--- config.mk ---
export PLATFORM = ihp-sg13g2
export DESIGN_NAME = uart_slot_router
export DESIGN_NICKNAME = d
export VERILOG_FILES = /design/src/rtl/uart_slot_router.sv
export SDC_FILE = /design/constraint.sdc
export NUM_CORES = 1
export LEC_CHECK = 0
export BUFFER_PORTS_ARGS = -buffer_cell sg13g2_buf_2
export CORE_AREA = 18 18 120 123
export CTS_BUF_LIST = sg13g2_buf_16
export DETAILED_ROUTE_END_ITERATION = 6
export DIE_AREA = 0 0 138 141
export PLACE_DENSITY = 0.92
export RECOVER_POWER = 25
export SETUP_SLACK_MARGIN = 0.2
export SYNTH_ARGS = -nofsm -noshare
export SYNTH_HDL_FRONTEND = slang
export SYNTH_SLANG_ARGS = --single-unit
--- constraint.sdc ---
create_clock -name clk -period 2.04 [get_ports clk]
set_input_delay 0.102 -clock clk [delete_from_list [all_inputs] [get_ports clk]]
set_output_delay 0.102 -clock clk [all_outputs]
set_load 0.005 [all_outputs]
--- src/rtl/uart_slot_router.sv ---
// Routes the MCU's single UART pair to one of NUM_SLOTS card slots, switching
// only after the lines have drained idle and then been parked idle for a guard time.
module uart_slot_router #(
    parameter int UART_ADDRESS_WIDTH = 4,
    parameter int NUM_SLOTS          = 8,
    parameter int SYNC_STAGES        = 2,
    parameter int GUARD_CYCLES       = 1042,
    parameter int DRAIN_TIMEOUT      = 65535
) (
    input  logic                          clk,
    input  logic                          resetn,
    input  logic [UART_ADDRESS_WIDTH-1:0] uart_slot_en,
    input  logic                          mcu_tx,
    output logic                          mcu_rx,
    input  logic [NUM_SLOTS-1:0]          slot_rx,
    output logic [NUM_SLOTS-1:0]          slot_tx,
    output logic [UART_ADDRESS_WIDTH-1:0] active_slot,
    output logic                          switching,
    output logic                          drain_timeout
);

    typedef enum logic [1:0] {ROUTE, DRAIN, PARK} state_t;

    localparam logic [15:0] GUARD_LAST = 16'(GUARD_CYCLES - 1);
    localparam logic [15:0] TMO_LAST   = 16'(DRAIN_TIMEOUT - 1);

    state_t                                  state, state_d;
    logic [UART_ADDRESS_WIDTH-1:0]           pending, pending_d, active_d;
    logic [15:0]                             idle_cnt, idle_cnt_d;
    logic [15:0]                             tmo_cnt, tmo_cnt_d;
    logic                                    timeout_d;

    logic [SYNC_STAGES-1:0]                  tx_sync;
    logic [SYNC_STAGES-1:0][NUM_SLOTS-1:0]   rx_sync;
    logic                                    tx_s;
    logic [NUM_SLOTS-1:0]                    rx_s;
    logic                                    sel_rx;
    logic                                    lines_idle;
    logic [NUM_SLOTS-1:0]                    slot_tx_d;
    logic                                    mcu_rx_d;

    // Idle-high reset so a freshly reset synchroniser never looks like a start bit.
    always_ff @(posedge clk) begin
        if (!resetn) begin
            tx_sync <= '1;
            rx_sync <= '1;
        end else begin
            // NOTE: non-blocking assignments let every stage sample the previous
            // stage's old value, so the chain really is SYNC_STAGES flops deep.
            tx_sync <= {tx_sync[SYNC_STAGES-2:0], mcu_tx};
            rx_sync <= {rx_sync[SYNC_STAGES-2:0], slot_rx};
        end
    end

    assign tx_s = tx_sync[SYNC_STAGES-1];
    assign rx_s = rx_sync[SYNC_STAGES-1];

    // Routing mux: an out-of-range active slot matches no index and stays idle.
    always_comb begin
        // NOTE: every combinational output gets a default first so no path
        // through the loop/branches can leave it unassigned and infer a latch.
        sel_rx    = 1'b1;
        slot_tx_d = '1;
        for (int i = 0; i < NUM_SLOTS; i++) begin
            if (active_slot == UART_ADDRESS_WIDTH'(i)) begin
                sel_rx = rx_s[i];
                if (state != PARK) slot_tx_d[i] = tx_s;
            end
        end
        mcu_rx_d   = (state == PARK) ? 1'b1 : sel_rx;
        lines_idle = tx_s & sel_rx;
    end

    always_comb begin
        state_d    = state;
        pending_d  = pending;
        active_d   = active_slot;
        idle_cnt_d = idle_cnt;
        tmo_cnt_d  = tmo_cnt;
        timeout_d  = 1'b0;
        case (state)
            ROUTE: begin
                if (uart_slot_en != active_slot) begin
                    pending_d  = uart_slot_en;
                    idle_cnt_d = '0;
                    tmo_cnt_d  = '0;
                    state_d    = DRAIN;
                end
            end
            DRAIN: begin
                pending_d = uart_slot_en;
                tmo_cnt_d = tmo_cnt + 16'd1;
                if (uart_slot_en == active_slot) begin
                    state_d = ROUTE;
                end else if (lines_idle && idle_cnt == GUARD_LAST) begin
                    // Idle window completing wins over a simultaneous timeout.
                    state_d    = PARK;
                    idle_cnt_d = '0;
                end else if (tmo_cnt == TMO_LAST) begin
                    state_d    = PARK;
                    idle_cnt_d = '0;
                    timeout_d  = 1'b1;
                end else begin
                    idle_cnt_d = lines_idle ? idle_cnt + 16'd1 : '0;
                end
            end
            PARK: begin
                if (idle_cnt == GUARD_LAST) begin
                    active_d   = pending;
                    idle_cnt_d = '0;
                    state_d    = ROUTE;
                end else begin
                    idle_cnt_d = idle_cnt + 16'd1;
                end
            end
            default: state_d = ROUTE;
        endcase
    end

    always_ff @(posedge clk) begin
        if (!resetn) begin
            state         <= ROUTE;
            active_slot   <= '0;
            pending       <= '0;
            idle_cnt      <= '0;
            tmo_cnt       <= '0;
            switching     <= 1'b0;
            drain_timeout <= 1'b0;
            slot_tx       <= '1;
            mcu_rx        <= 1'b1;
        end else begin
            state         <= state_d;
            active_slot   <= active_d;
            pending       <= pending_d;
            idle_cnt      <= idle_cnt_d;
            tmo_cnt       <= tmo_cnt_d;
            switching     <= (state_d != ROUTE);
            drain_timeout <= timeout_d;
            slot_tx       <= slot_tx_d;
            mcu_rx        <= mcu_rx_d;
        end
    end

endmodule

# ---- Word level (Yosys, flattened, before mapping)
# Cells that the tools add are included.
dict set report word_totals {
  regBits 71
  inputBits 15
  output_inout_bits 15
  word_cells 85
}
dict set report op_classes {
  n_addsub 2
  n_eq_ne 16
  n_mux 26
  bitwise_logic 3
  n_reduce_logical 19
}
# op count
set ops {}
lappend ops {{$mux W16} 6}
lappend ops {{$pmux W16 S3} 1}
lappend ops {{$add A16 B1 Y16 const B} 2}
lappend ops {{$pmux W16 S2} 1}
lappend ops {{$reduce_and A2 Y1} 10}
lappend ops {{$eq A16 B11 Y1 const B} 1}
lappend ops {{$eq A16 B16 Y1 const B} 1}
lappend ops {{$eq A4 B3 Y1 const B} 4}
lappend ops {{$mux W1} 10}
lappend ops {{$mux W2} 5}
lappend ops {{$eq A4 B2 Y1 const B} 2}
lappend ops {{$pmux W4 S2} 1}
lappend ops {{$ne A2 B2 Y1 const B} 3}
lappend ops {{$pmux W2 S3} 1}
lappend ops {{$eq A4 B1 Y1 const B} 1}
lappend ops {{$eq A4 B4 Y1} 1}
lappend ops {{$logic_not A4 Y1} 1}
lappend ops {{$mux W4} 1}
lappend ops {{$ne A4 B4 Y1} 1}
lappend ops {{$reduce_bool A2 Y1} 2}
lappend ops {{$reduce_or A4 Y1} 1}
lappend ops {{$reduce_and A3 Y1} 1}
lappend ops {{$reduce_bool A3 Y1} 1}
lappend ops {{$eq A2 B1 Y1 const B} 1}
lappend ops {{other kinds (6)} 7}

# ---- Longest topological paths before layout
# Gate-level depths: netlist (run 1).
dict set report logic_depth {
  ltp_word 15
  depth_mapped 9
}

# ---- Worst setup path after synthesis (run 1)
# OpenSTA, ideal clock, no wires.
dict set report synth_timing {
  path_type {register to register}
  startpoint {register active_slot[0]}
  endpoint {register idle_cnt[0]}
  setup_time_ns 0.120
  t_arrival_ns 1.212
  slack_ns 0.708
  stages_incl_launch_ff 10
  n_path_buf 2
  period_less_slack_ns 1.332
  cell_sequence {dfrbpq_1 -> buf_2 -> inv_1 -> nor4_1 -> a221oi_1 -> a221oi_1 -> nor2_1 -> o21ai_1 -> buf_2 -> nor2_1}
}
dict set report synth_via {
  elab_chain_len 15
}
# element line
set synth_lines {}
lappend synth_lines {{from (decl)} 17} ;# output logic [UART_ADDRESS_WIDTH-1:0] active_slot,
lappend synth_lines {{from (signal assigned)} 133} ;# active_slot <= active_d;
lappend synth_lines {{$logic_not A4 Y1} 65} ;# if (active_slot == UART_ADDRESS_WIDTH'(i)) begin
lappend synth_lines {{$mux W1 (8 in series)} 65}
lappend synth_lines {{$and A1 B1 Y1} 71} ;# lines_idle = tx_s & sel_rx;
lappend synth_lines {{$mux W16} 104} ;# idle_cnt_d = lines_idle ? idle_cnt + 16'd1 : '0;
lappend synth_lines {{$mux W16} 99} ;# end else if (tmo_cnt == TMO_LAST) begin
lappend synth_lines {{$mux W16} 95} ;# end else if (lines_idle && idle_cnt == GUARD_LAST) begin
lappend synth_lines {{$mux W16} 93} ;# if (uart_slot_en == active_slot) begin
lappend synth_lines {{$pmux W16 S3} 81} ;# case (state)
lappend synth_lines {{to (signal assigned)} 135} ;# idle_cnt <= idle_cnt_d;
lappend synth_lines {{to (decl)} 29} ;# logic [15:0] idle_cnt, idle_cnt_d;
# Parallel ways exist; a longest one is shown, timed or not. The select of a mux whose other input is x is not followed.
# A chain may end at the register's enable or synchronous reset.

# ---- Worst setup path in the final report (run 1)
dict set report layout_timing {
  startpoint {register active_slot[2]}
  endpoint {register idle_cnt[11]}
}
# Same word-level chain as after synthesis.

==> run summary, run 1 <==
Clock Sinks: 71
skew final: 24.0 ps
Num CTS Buffers: 17
Power, Total: 3.65 mW
area of the core: 0.0104 mm^2
Detailed Routing Iterations Pass 1: 4
layout cell share with drive strength beyond 1: 0.0774
# hold bufs at CTS: 0
Most used DFF post-synth: dfrbpq_1
Pwr Density: 478 mW/mm^2
post-synth cell types: 31
drt drc: 0
Slew headroom: 0.853
R2R Path Start: active_slot[2]
vias after detailed routing: 2693
Syn Area/Cell: 17.4 um^2
reg2reg end: idle_cnt[11]
DIE AREA: 0.0195 mm^2
PortBufs: 29
num rows: 27
CTS H-tree depth: 4
Syn Inst Count: 349
worst-skew pair later-pin latency: 220 ps
most common cell in the netlist: dfrbpq_1
Syn-to-layout area delta: 26.0%
Final ANT Viol Nets: 0
Min-Delay Path Class: in2reg
Max Cap Violations: 0
TritonCTS clock tree: built
fin. max-slew vios: 0
total grt overflow: 0
RSZ-0062 raised after global routing: no
Seq/Total Area, Yosys: 0.574
die height: 141 um
WP data arrival: 1790 ps
area of the mapped netlist: 0.00606 mm^2
GRT Util Overall: 0.0773
setup ws final: 348 ps
vias in the first global route: 2622
Critical Path Fanout Max: 8
CP Data Required Time: 2140 ps
Hold EP: tx_sync[0]
r2r setup slk: 350 ps
crit path time final: 1690 ps
Hold Violations, Final: 0
worst-path cell chain: buf_1 > nor2b_1 > and3_1 > nor2_1 > a221oi_1 > nor2_1 > o21ai_1 > buf_2 > nor2_1
share of the synthesized area in the top cell type: 0.574
IO Pins: 30
worst hold path stage count: 2
WS Path Type: reg2reg
status: complete, but fails checks
worst path buffer plus inverter count: 2
DRT Wirelength: 10100 um
Tightest Pin Transition: 370 ps
post-synth top area cell: dfrbpq_1
crit-path leading delay family: simple AND/OR/NAND/NOR gates
wire length per cell: 21.1 um
detailed-placement wirelength estimate: 7530 um
setup_tns: 0 ps
Max IR drop VDD: 5030 uV
pre-CTS WS: 313 ps
Reg2Reg Depth: 9
Worst path max stage delay: 240 ps
Post-DP Area: 0.00683 mm^2
Yosys warning count: 1
Synth area leaders: dfrbpq_1 57%, nor2_1 5.8%, a21oi_1 4.2%, nand2b_1 4.2%, nand2_1 4.0%
CTS max path bufs: 2
violated checks: max-fanout violations
Yosys reg bits: 71
Worst setup SP type: flop
CTS root buf: buf_16
period utilization: 0.829
Via density: 5.63
max-fanout violation count: 1
Antenna diodes: 0
Die Width: 138 um
final design utilization: 0.735
Leak: 222 nW
Nets: 486
crit end category: flop
initial antenna violation count: 0
Peak Freq: 591 MHz
top cells by count, synth: 71 x dfrbpq_1, 48 x nor2_1, 33 x nand2_1
Worst Hold Launch: mcu_tx
most used cell, CP: nor2_1
initial core utilization: 0.583
final instance area: 0.00764 mm^2
final setup fails: 0
pin count of the biggest net entering global routing: 17
tap cells: 0
Reg clk slew, reported paths: 20 ps
drt first-iter violations: 139
GP Congestion: 0.502
first-pass GRT wire length: 16600 um
CP max-delay cell: o21ai_1
## state kept, by name, summed over array words and instances (netlist names)
signal	cells
mcu_rx	1
slot_tx	8
pending	4
rx_s	8
idle_cnt	16
drain_timeout	1
state	2
tmo_cnt	16
switching	1
rx_sync	8
active_slot	4
tx_sync	2
## placed cells by master (no fill, tap or decap)
master / n
xnor2_1: 8
nor2_2: 1
mux2_1: 4
a21oi_1: 28
nand2_1: 33
or4_1: 1
buf_16: 17
nor4_1: 5
inv_1: 20
nand3b_1: 2
or3_1: 3
a21o_1: 2
nand2b_1: 28
inv_2: 1
a221oi_1: 2
nand3_1: 16
or2_1: 3
and2_1: 5
buf_1: 27
nor2_1: 48
nor3_1: 5
nand4_1: 8
o21ai_1: 20
and3_1: 3
tiehi: 71
dfrbpq_1: 71
nor2b_1: 9
a22oi_1: 4
and4_1: 3
buf_2: 18
xor2_1: 12
## metal layers
| layer | track usage | up-vias | wire [um] |
|---|---|---|---|
| Metal5 | 0 | - | 0 |
| Metal4 | 0.000735 | 0 | 524 |
| Metal3 | 0.0992 | 99 | 3740 |
| Metal2 | 0.228 | 1177 | 5820 |
| Metal1 | - | 1417 | - |
## layout make-up
| class | instances | area (um^2) |
|---|---|---|
| Clock inverter | 9 | 49.0 |
| Multi-Input combinational cell | 253 | 2400 |
| Inverter | 12 | 67.1 |
| Tie cell | 71 | 515 |
| Clock buffer | 17 | 771 |
| Sequential cell | 71 | 3480 |
| Timing Repair Buffer | 45 | 359 |
| Fill cell | 447 | 2750 |
## cells by family after synthesis
| logic type | count (synthesis) | synth area share |
|---|---|---|
| AOI/OAI and AO/OA | 56 | 0.0880 |
| xor gates and xnor gates | 20 | 0.0479 |
| buffers and inverters | 24 | 0.0294 |
| DFF | 71 | 0.574 |
| muxes | 4 | 0.0120 |
| other | 1 | 0.00120 |
| and+or+nand+nor | 173 | 0.247 |
## worst register-to-register path: stages (launching register included)
cell and delay (ps):
dfrbpq_1 210, buf_1 170, nor2b_1 170, and3_1 180, nor2_1 50, a221oi_1 220, nor2_1 70, o21ai_1 240
buf_2 190, nor2_1 60
## through the flow
step / hold slack [ps] / cells
6_report: 48.6 / 478
3_3_place_gp: 256 / 452
5_1_grt: 4.70 / 478
3_5_place_dp: 258 / 452
2_1_floorplan: 199 / 419
4_1_cts: 30.5 / 478
## what timing repair did
action | CTS | global route
endpoints found under the setup margin | 0 | 8
setup buffers | 0 | 0
gates resized for setup | 0 | 1
## worst max-delay path by stage
stage                    from      endpoint  depth (start not counted)
6_report       active_slot[2]  idle_cnt[11]                          9
3_3_place_gp   active_slot[2]  idle_cnt[12]                          9
5_1_grt        active_slot[2]  idle_cnt[11]                          9
3_5_place_dp   active_slot[2]  idle_cnt[11]                          9
4_1_cts        active_slot[2]  idle_cnt[11]                          9
2_1_floorplan  active_slot[0]   idle_cnt[0]                          9
## report_power, final
group / switching, mW / internal (mW)
Sequential: 0.0105 / 1.86
Clock: 0.469 / 1.21
Combinational: 0.0654 / 0.0356
Note: power is estimated with default switching activity, not from simulation.
==> run 2, diff against run 1 <==
--- a/config.mk
+++ b/config.mk
@@ -6,11 +6,11 @@
 export NUM_CORES = 1
 export LEC_CHECK = 0
 export BUFFER_PORTS_ARGS = -buffer_cell sg13g2_buf_2
-export CORE_AREA = 18 18 120 123
+export CORE_AREA = 18 18 126 129
 export CTS_BUF_LIST = sg13g2_buf_16
 export DETAILED_ROUTE_END_ITERATION = 6
-export DIE_AREA = 0 0 138 141
-export PLACE_DENSITY = 0.92
+export DIE_AREA = 0 0 144 147
+export PLACE_DENSITY = 0.87
 export RECOVER_POWER = 25
 export SETUP_SLACK_MARGIN = 0.2
 export SYNTH_ARGS = -nofsm -noshare
==> constraint.sdc (replaced) <==
create_clock -name clk -period 1.5 [get_ports clk]
set_input_delay 0.075 -clock clk [delete_from_list [all_inputs] [get_ports clk]]
set_output_delay 0.075 -clock clk [all_outputs]
set_load 0.005 [all_outputs]
==> run summary, run 2 (same netlist as run 1, synthesis figures left out) <==
status: complete, but fails checks
violated checks: max-fanout violations
CTS root buf: buf_16
Leak: 283 nW (+28%)
largest registers: idle_cnt (16), tmo_cnt (16)
Power, Total: 5.05 mW (+38%)
Via density: 5.55 (-1.5%)
pin count of the biggest net entering global routing: 17 (unchanged)
TritonCTS clock tree: built
Worst setup SP type: flop
die height: 147 um (+4.3%)
Die Width: 144 um (+4.3%)
worst-skew pair later-pin latency: 210 ps (about the same)
Final ANT Viol Nets: 0 (unchanged)
WS Path Type: reg2reg
most common cell after layout, fill and taps aside: tiehi
vias in the first global route: 2645 (+0.88%)
Critical Path Fanout Max: 6 (-2)
crit path time final: 1400 ps (-296 ps)
Most Crowded Layer GR: Metal2
setup ws final: 104 ps (-244 ps)
CTS H-tree depth: 4 (unchanged)
period utilization: 0.930 (+0.101)
CP max-delay cell: dfrbpq_1
initial core utilization: 0.514 (-0.0693)
Min-Delay Path Class: in2reg
Max Cap Violations: 0 (unchanged)
final instance area: 0.00820 mm^2 (+7.4%)
PortBufs: 29 (unchanged)
Metal3 Track Usage GR: 0.0959 (-0.00328)
CTS max path bufs: 2 (unchanged)
CP Data Required Time: 1570 ps (-570 ps)
Metal4 Use GR: 0.000222 (-0.000513)
max-fanout violation count: 1 (unchanged)
Slew headroom: 0.864 (+0.0115)
layout cell share with drive strength beyond 1: 0.150 (+0.0727)
GRT Util Overall: 0.0691 (-0.00826)
vias after detailed routing: 2959 (+9.9%)
Syn-to-layout area delta: 35.4%
Pwr Density: 615 mW/mm^2 (+29%)
Reg clk slew, reported paths: 20 ps (about the same)
Nets: 536 (+10%)
GP Congestion: 0.486 (-3.3%)
RSZ-0062 raised after global routing: yes
Peak Freq: 717 MHz (+21%)
Num CTS Buffers: 17 (unchanged)
detailed-placement wirelength estimate: 7030 um (-6.6%)
drt drc: 0 (unchanged)
skew final: 9.72 ps (-14.3 ps)
initial antenna violation count: 0 (unchanged)
tap cells: 0 (unchanged)
total grt overflow: 0 (unchanged)
Tightest Pin Transition: 341 ps (-28.8 ps)
WP data arrival: 1460 ps (-330 ps)
Post-DP Area: 0.00692 mm^2 (+1.2%)
setup_tns: 0 ps (unchanged)
most frequent cells in the layout: 71 x tiehi, 64 x buf_1, 59 x dfrbpq_1
fin. max-slew vios: 0 (unchanged)
Max IR drop VDD: 7830 uV (+56%)
first-pass GRT wire length: 16300 um (-1.8%)
Worst path max stage delay: 260 ps (+20 ps)
DRT Wirelength: 11500 um (+14%)
drt first-iter violations: 184 (+32%)
worst-path cell chain: buf_1 > nor2_1 > a221oi_1 > a221oi_1 > buf_1 > nor2b_2 > o21ai_1 > a21oi_1
wire length per cell: 21.5 um (+1.9%)
Clock Sinks: 71 (unchanged)
IO Pins: 30 (unchanged)
Metal2 track demand over resource: 0.194 (-0.0341)
pre-CTS WS: 22.2 ps (-290 ps)
num rows: 29 (+7.4%)
DIE AREA: 0.0212 mm^2 (+8.8%)
Detailed Routing Iterations Pass 1: 4 (unchanged)
Antenna diodes: 0 (unchanged)
final setup fails: 0 (unchanged)
area of the core: 0.0118 mm^2 (+13%)
crit end category: flop
Hold Violations, Final: 0 (unchanged)
-- run 2: changes by cell type in the layout (fill, tap and decap cells not counted), moves of 5 or more --
| cell | previous run | this run |
|---|---|---|
| inv_1 | 20 | 25 |
| nor2_1 | 48 | 42 |
| dfrbpq_2 | 0 | 12 |
| nor2_2 | 1 | 7 |
| buf_2 | 18 | 26 |
| buf_1 | 27 | 64 |
| dfrbpq_1 | 71 | 59 |
-- run 2: repair_timing --
item | CTS | global route
setup buffers | 14 | 28
resized for setup | 12 | 27
pin swaps | 11 | 25
endpoints found under the setup margin | 33 | 42
hold buffers | 0 | 0
-- run 2: worst paths after layout --
check	startpoint	end	slack [ps]	cells past startpoint
max	active_slot[3]	state[1]	100	8
min	mcu_tx	tx_sync[0]	20	2
max reg2reg	active_slot[3]	state[1]	100	8
min reg2reg	rx_sync[7]	rx_s[7]	260	1
-- run 2: routing by layer --
layer,wire length (um),part of all wire
Metal5,17,0.0015
Metal2,6240,0.54
Metal3,4350,0.38
Metal4,856,0.075
-- run 2: critical path: cells and delay by family, from the launching register on --
family,cells,cell delay [ps]
AOI/OAI and AO/OA,4,590
and+or+nand+nor,2,130
buffers and inverters,2,270
DFF,1,260
-- run 2: layout make-up --
class / instances / area [um^2]
multi-input combinational: 253 / 2480
clock buffer: 17 / 771
clock inverter: 14 / 76.2
sequential: 71 / 3500
timing repair buffer: 95 / 791
inverter: 12 / 67.1
fill: 522 / 3580
tie: 71 / 515
-- run 2: power by group --
part	internal (mW)	total, mW	switching [mW]
clock	1.66	2.35	0.686
combinational	0.0575	0.153	0.0956
sequential	2.53	2.55	0.0137
-- run 2: metrics by stage --
| stage | hold WS [ps] | utilization | instances |
|---|---|---|---|
| 6_report | 23.5 | 0.696 | 533 |
| 5_1_grt | 2.66 | 0.696 | 533 |
| 2_1_floorplan | 172 | - | 419 |
| 4_1_cts | 8.21 | 0.674 | 505 |
| 3_5_place_dp | 236 | 0.587 | 460 |
| 3_3_place_gp | 235 | 0.587 | 460 |
==> run 3, diff against run 2 <==
--- a/config.mk
+++ b/config.mk
@@ -10,7 +10,7 @@
 export CTS_BUF_LIST = sg13g2_buf_16
 export DETAILED_ROUTE_END_ITERATION = 6
 export DIE_AREA = 0 0 144 147
-export PLACE_DENSITY = 0.87
+export PLACE_DENSITY = 0.75
 export RECOVER_POWER = 25
 export SETUP_SLACK_MARGIN = 0.2
 export SYNTH_ARGS = -nofsm -noshare
==> run summary, run 3 (same netlist as run 1, synthesis figures left out) <==
Syn-to-layout area delta: 37.4%
Slew headroom: 0.862 (-0.00221)
wire length per cell: 20.5 um (-4.6%)
layout cell share with drive strength beyond 1: 0.194 (+0.0435)
DIE AREA: 0.0212 mm^2 (unchanged)
skew final: 7.45 ps (-2.28 ps)
drt drc: 0 (unchanged)
Critical Path Fanout Max: 8 (+2)
fin. max-slew vios: 0 (unchanged)
Final Instance Count excl. Fillers: 527 (-1.1%)
first-pass GRT wire length: 16800 um (+2.7%)
Final ANT Viol Nets: 0 (unchanged)
TritonCTS clock tree: built
CTS root buf: buf_16
vias after detailed routing: 2832 (-4.3%)
WS Path Type: reg2reg
Reg clk slew, reported paths: 20 ps (about the same)
IO Pins: 30 (unchanged)
crit path time final: 1490 ps (+92.9 ps)
RSZ-0062 raised after global routing: yes
Detailed Routing Iterations Pass 1: 4 (unchanged)
CTS H-tree depth: 4 (unchanged)
die height: 147 um (unchanged)
CP Data Required Time: 1590 ps (+20 ps)
Reg power frac: 0.509 (+0.004)
most frequent cells in the layout: 71 x tiehi, 67 x dfrbpq_1, 49 x buf_1
FILL cells: 533 (+2.1%)
status: complete, but fails checks
final setup fails: 0 (unchanged)
hold_ws: 22.5 ps (-0.962 ps)
initial core utilization: 0.514 (unchanged)
violated checks: max-fanout violations
max-fanout violation count: 1 (unchanged)
GRT Util Overall: 0.0700 (+0.000943)
Sw Ratio: 0.151 (-0.00629)
area of the core: 0.0118 mm^2 (unchanged)
Tightest Pin Transition: 346 ps (+5.55 ps)
setup_tns: 0 ps (unchanged)
PortBufs: 29 (unchanged)
Max Cap Violations: 0 (unchanged)
power share of the clock group: 0.458 (-0.007)
GP Congestion: 0.485 (about the same)
Antenna diodes: 0 (unchanged)
detailed-placement wirelength estimate: 7090 um (+0.92%)
Die Width: 144 um (unchanged)
Peak Freq: 672 MHz (-6.2%)
Hold Violations, Final: 0 (unchanged)
largest registers: idle_cnt (16), tmo_cnt (16)
Via density: 5.37 (-3.2%)
pin count of the biggest net entering global routing: 17 (unchanged)
Num CTS Buffers: 17 (unchanged)
final instance area: 0.00832 mm^2 (+1.5%)
drt first-iter violations: 167 (-9.2%)
Max IR drop VDD: 6330 uV (-19%)
Nets: 535 (-0.19%)
WP data arrival: 1580 ps (+120 ps)
Net Sw Power: 0.757 mW (-4.8%)
vias in the first global route: 2775 (+4.9%)
Worst setup SP type: flop
Power, Total: 5.00 mW (-0.85%)
most common cell after layout, fill and taps aside: tiehi
DRT Wirelength: 10800 um (-5.7%)
Min-Delay Path Class: in2reg
tap cells: 0 (unchanged)
crit end category: flop
Logic pwr share: 0.033 (+0.003)
Int Power: 4.25 mW (-0.11%)
period utilization: 0.992 (+0.0619)
placed cells: 459 (-0.22%)
CTS max path bufs: 2 (unchanged)
worst-skew pair later-pin latency: 210 ps (about the same)
Post-DP Area: 0.00691 mm^2 (-0.13%)
Clock Sinks: 71 (unchanged)
initial antenna violation count: 0 (unchanged)
Leak: 275 nW (-2.9%)
num rows: 29 (unchanged)
Pwr Density: 601 mW/mm^2 (-2.3%)
total grt overflow: 0 (unchanged)
[run 3: path summary, 6_finish.rpt]
path	to	depth (start not counted)	slack, ps	start
min	rx_sync[1]	2	20	slot_rx[1]
max reg2reg	idle_cnt[8]	9	10	active_slot[3]
min reg2reg	rx_s[7]	1	260	rx_sync[7]
max	idle_cnt[8]	9	10	active_slot[3]
[run 3: power by group through the flow]
stage	logic (mW)	clock network (mW)	registers, mW
2_1_floorplan	0.0920	0	2.56
3_3_place_gp	0.129	0	2.56
3_5_place_dp	0.131	0	2.56
4_1_cts	0.145	2.33	2.55
5_1_grt	0.183	2.40	2.55
6_report	0.164	2.29	2.55
[run 3: timing repair]
action | CTS | global route
setup endpoints to repair | 38 | 44
setup buffers | 27 | 15
gates resized for setup | 32 | 30
pin swaps | 14 | 30
hold buffers | 0 | 0
gates cloned | 0 | 0
[run 3: layer usage]
| metal | global-route usage | routed length [um] |
|---|---|---|
| Metal5 | 0 | 8 |
| Metal4 | 0 | 279 |
| Metal3 | 0.0977 | 4150 |
| Metal2 | 0.196 | 6380 |
[run 3: layout make-up]
class                   instances  area [um^2]  share of cell area
multi-input cells             253         2550               0.307
repair buffers                 94          882               0.106
flip-flops and latches         71         3490               0.419
tie cells                      71          515              0.0619
clock buffers                  17          771              0.0926
clock inverters                 9         49.0             0.00588
inverters                      12         67.1             0.00806
[run 3: metrics by stage]
step / worst slack (ps) / util
4_1_cts: 103 / 0.688
2_1_floorplan: 200 / -
3_5_place_dp: -64.5 / 0.586
5_1_grt: -83.4 / 0.706
3_3_place_gp: 57.8 / 0.586
6_report: 11.5 / 0.706
[run 3: critical path, stage by stage (launching register included)]
cell and delay, ps:
dfrbpq_2 200, buf_2 110, nor2b_2 60, and3_1 140, nor2_1 60, a221oi_1 290, nor2_1 110, o21ai_1 170
buf_4 180, nor2_1 50
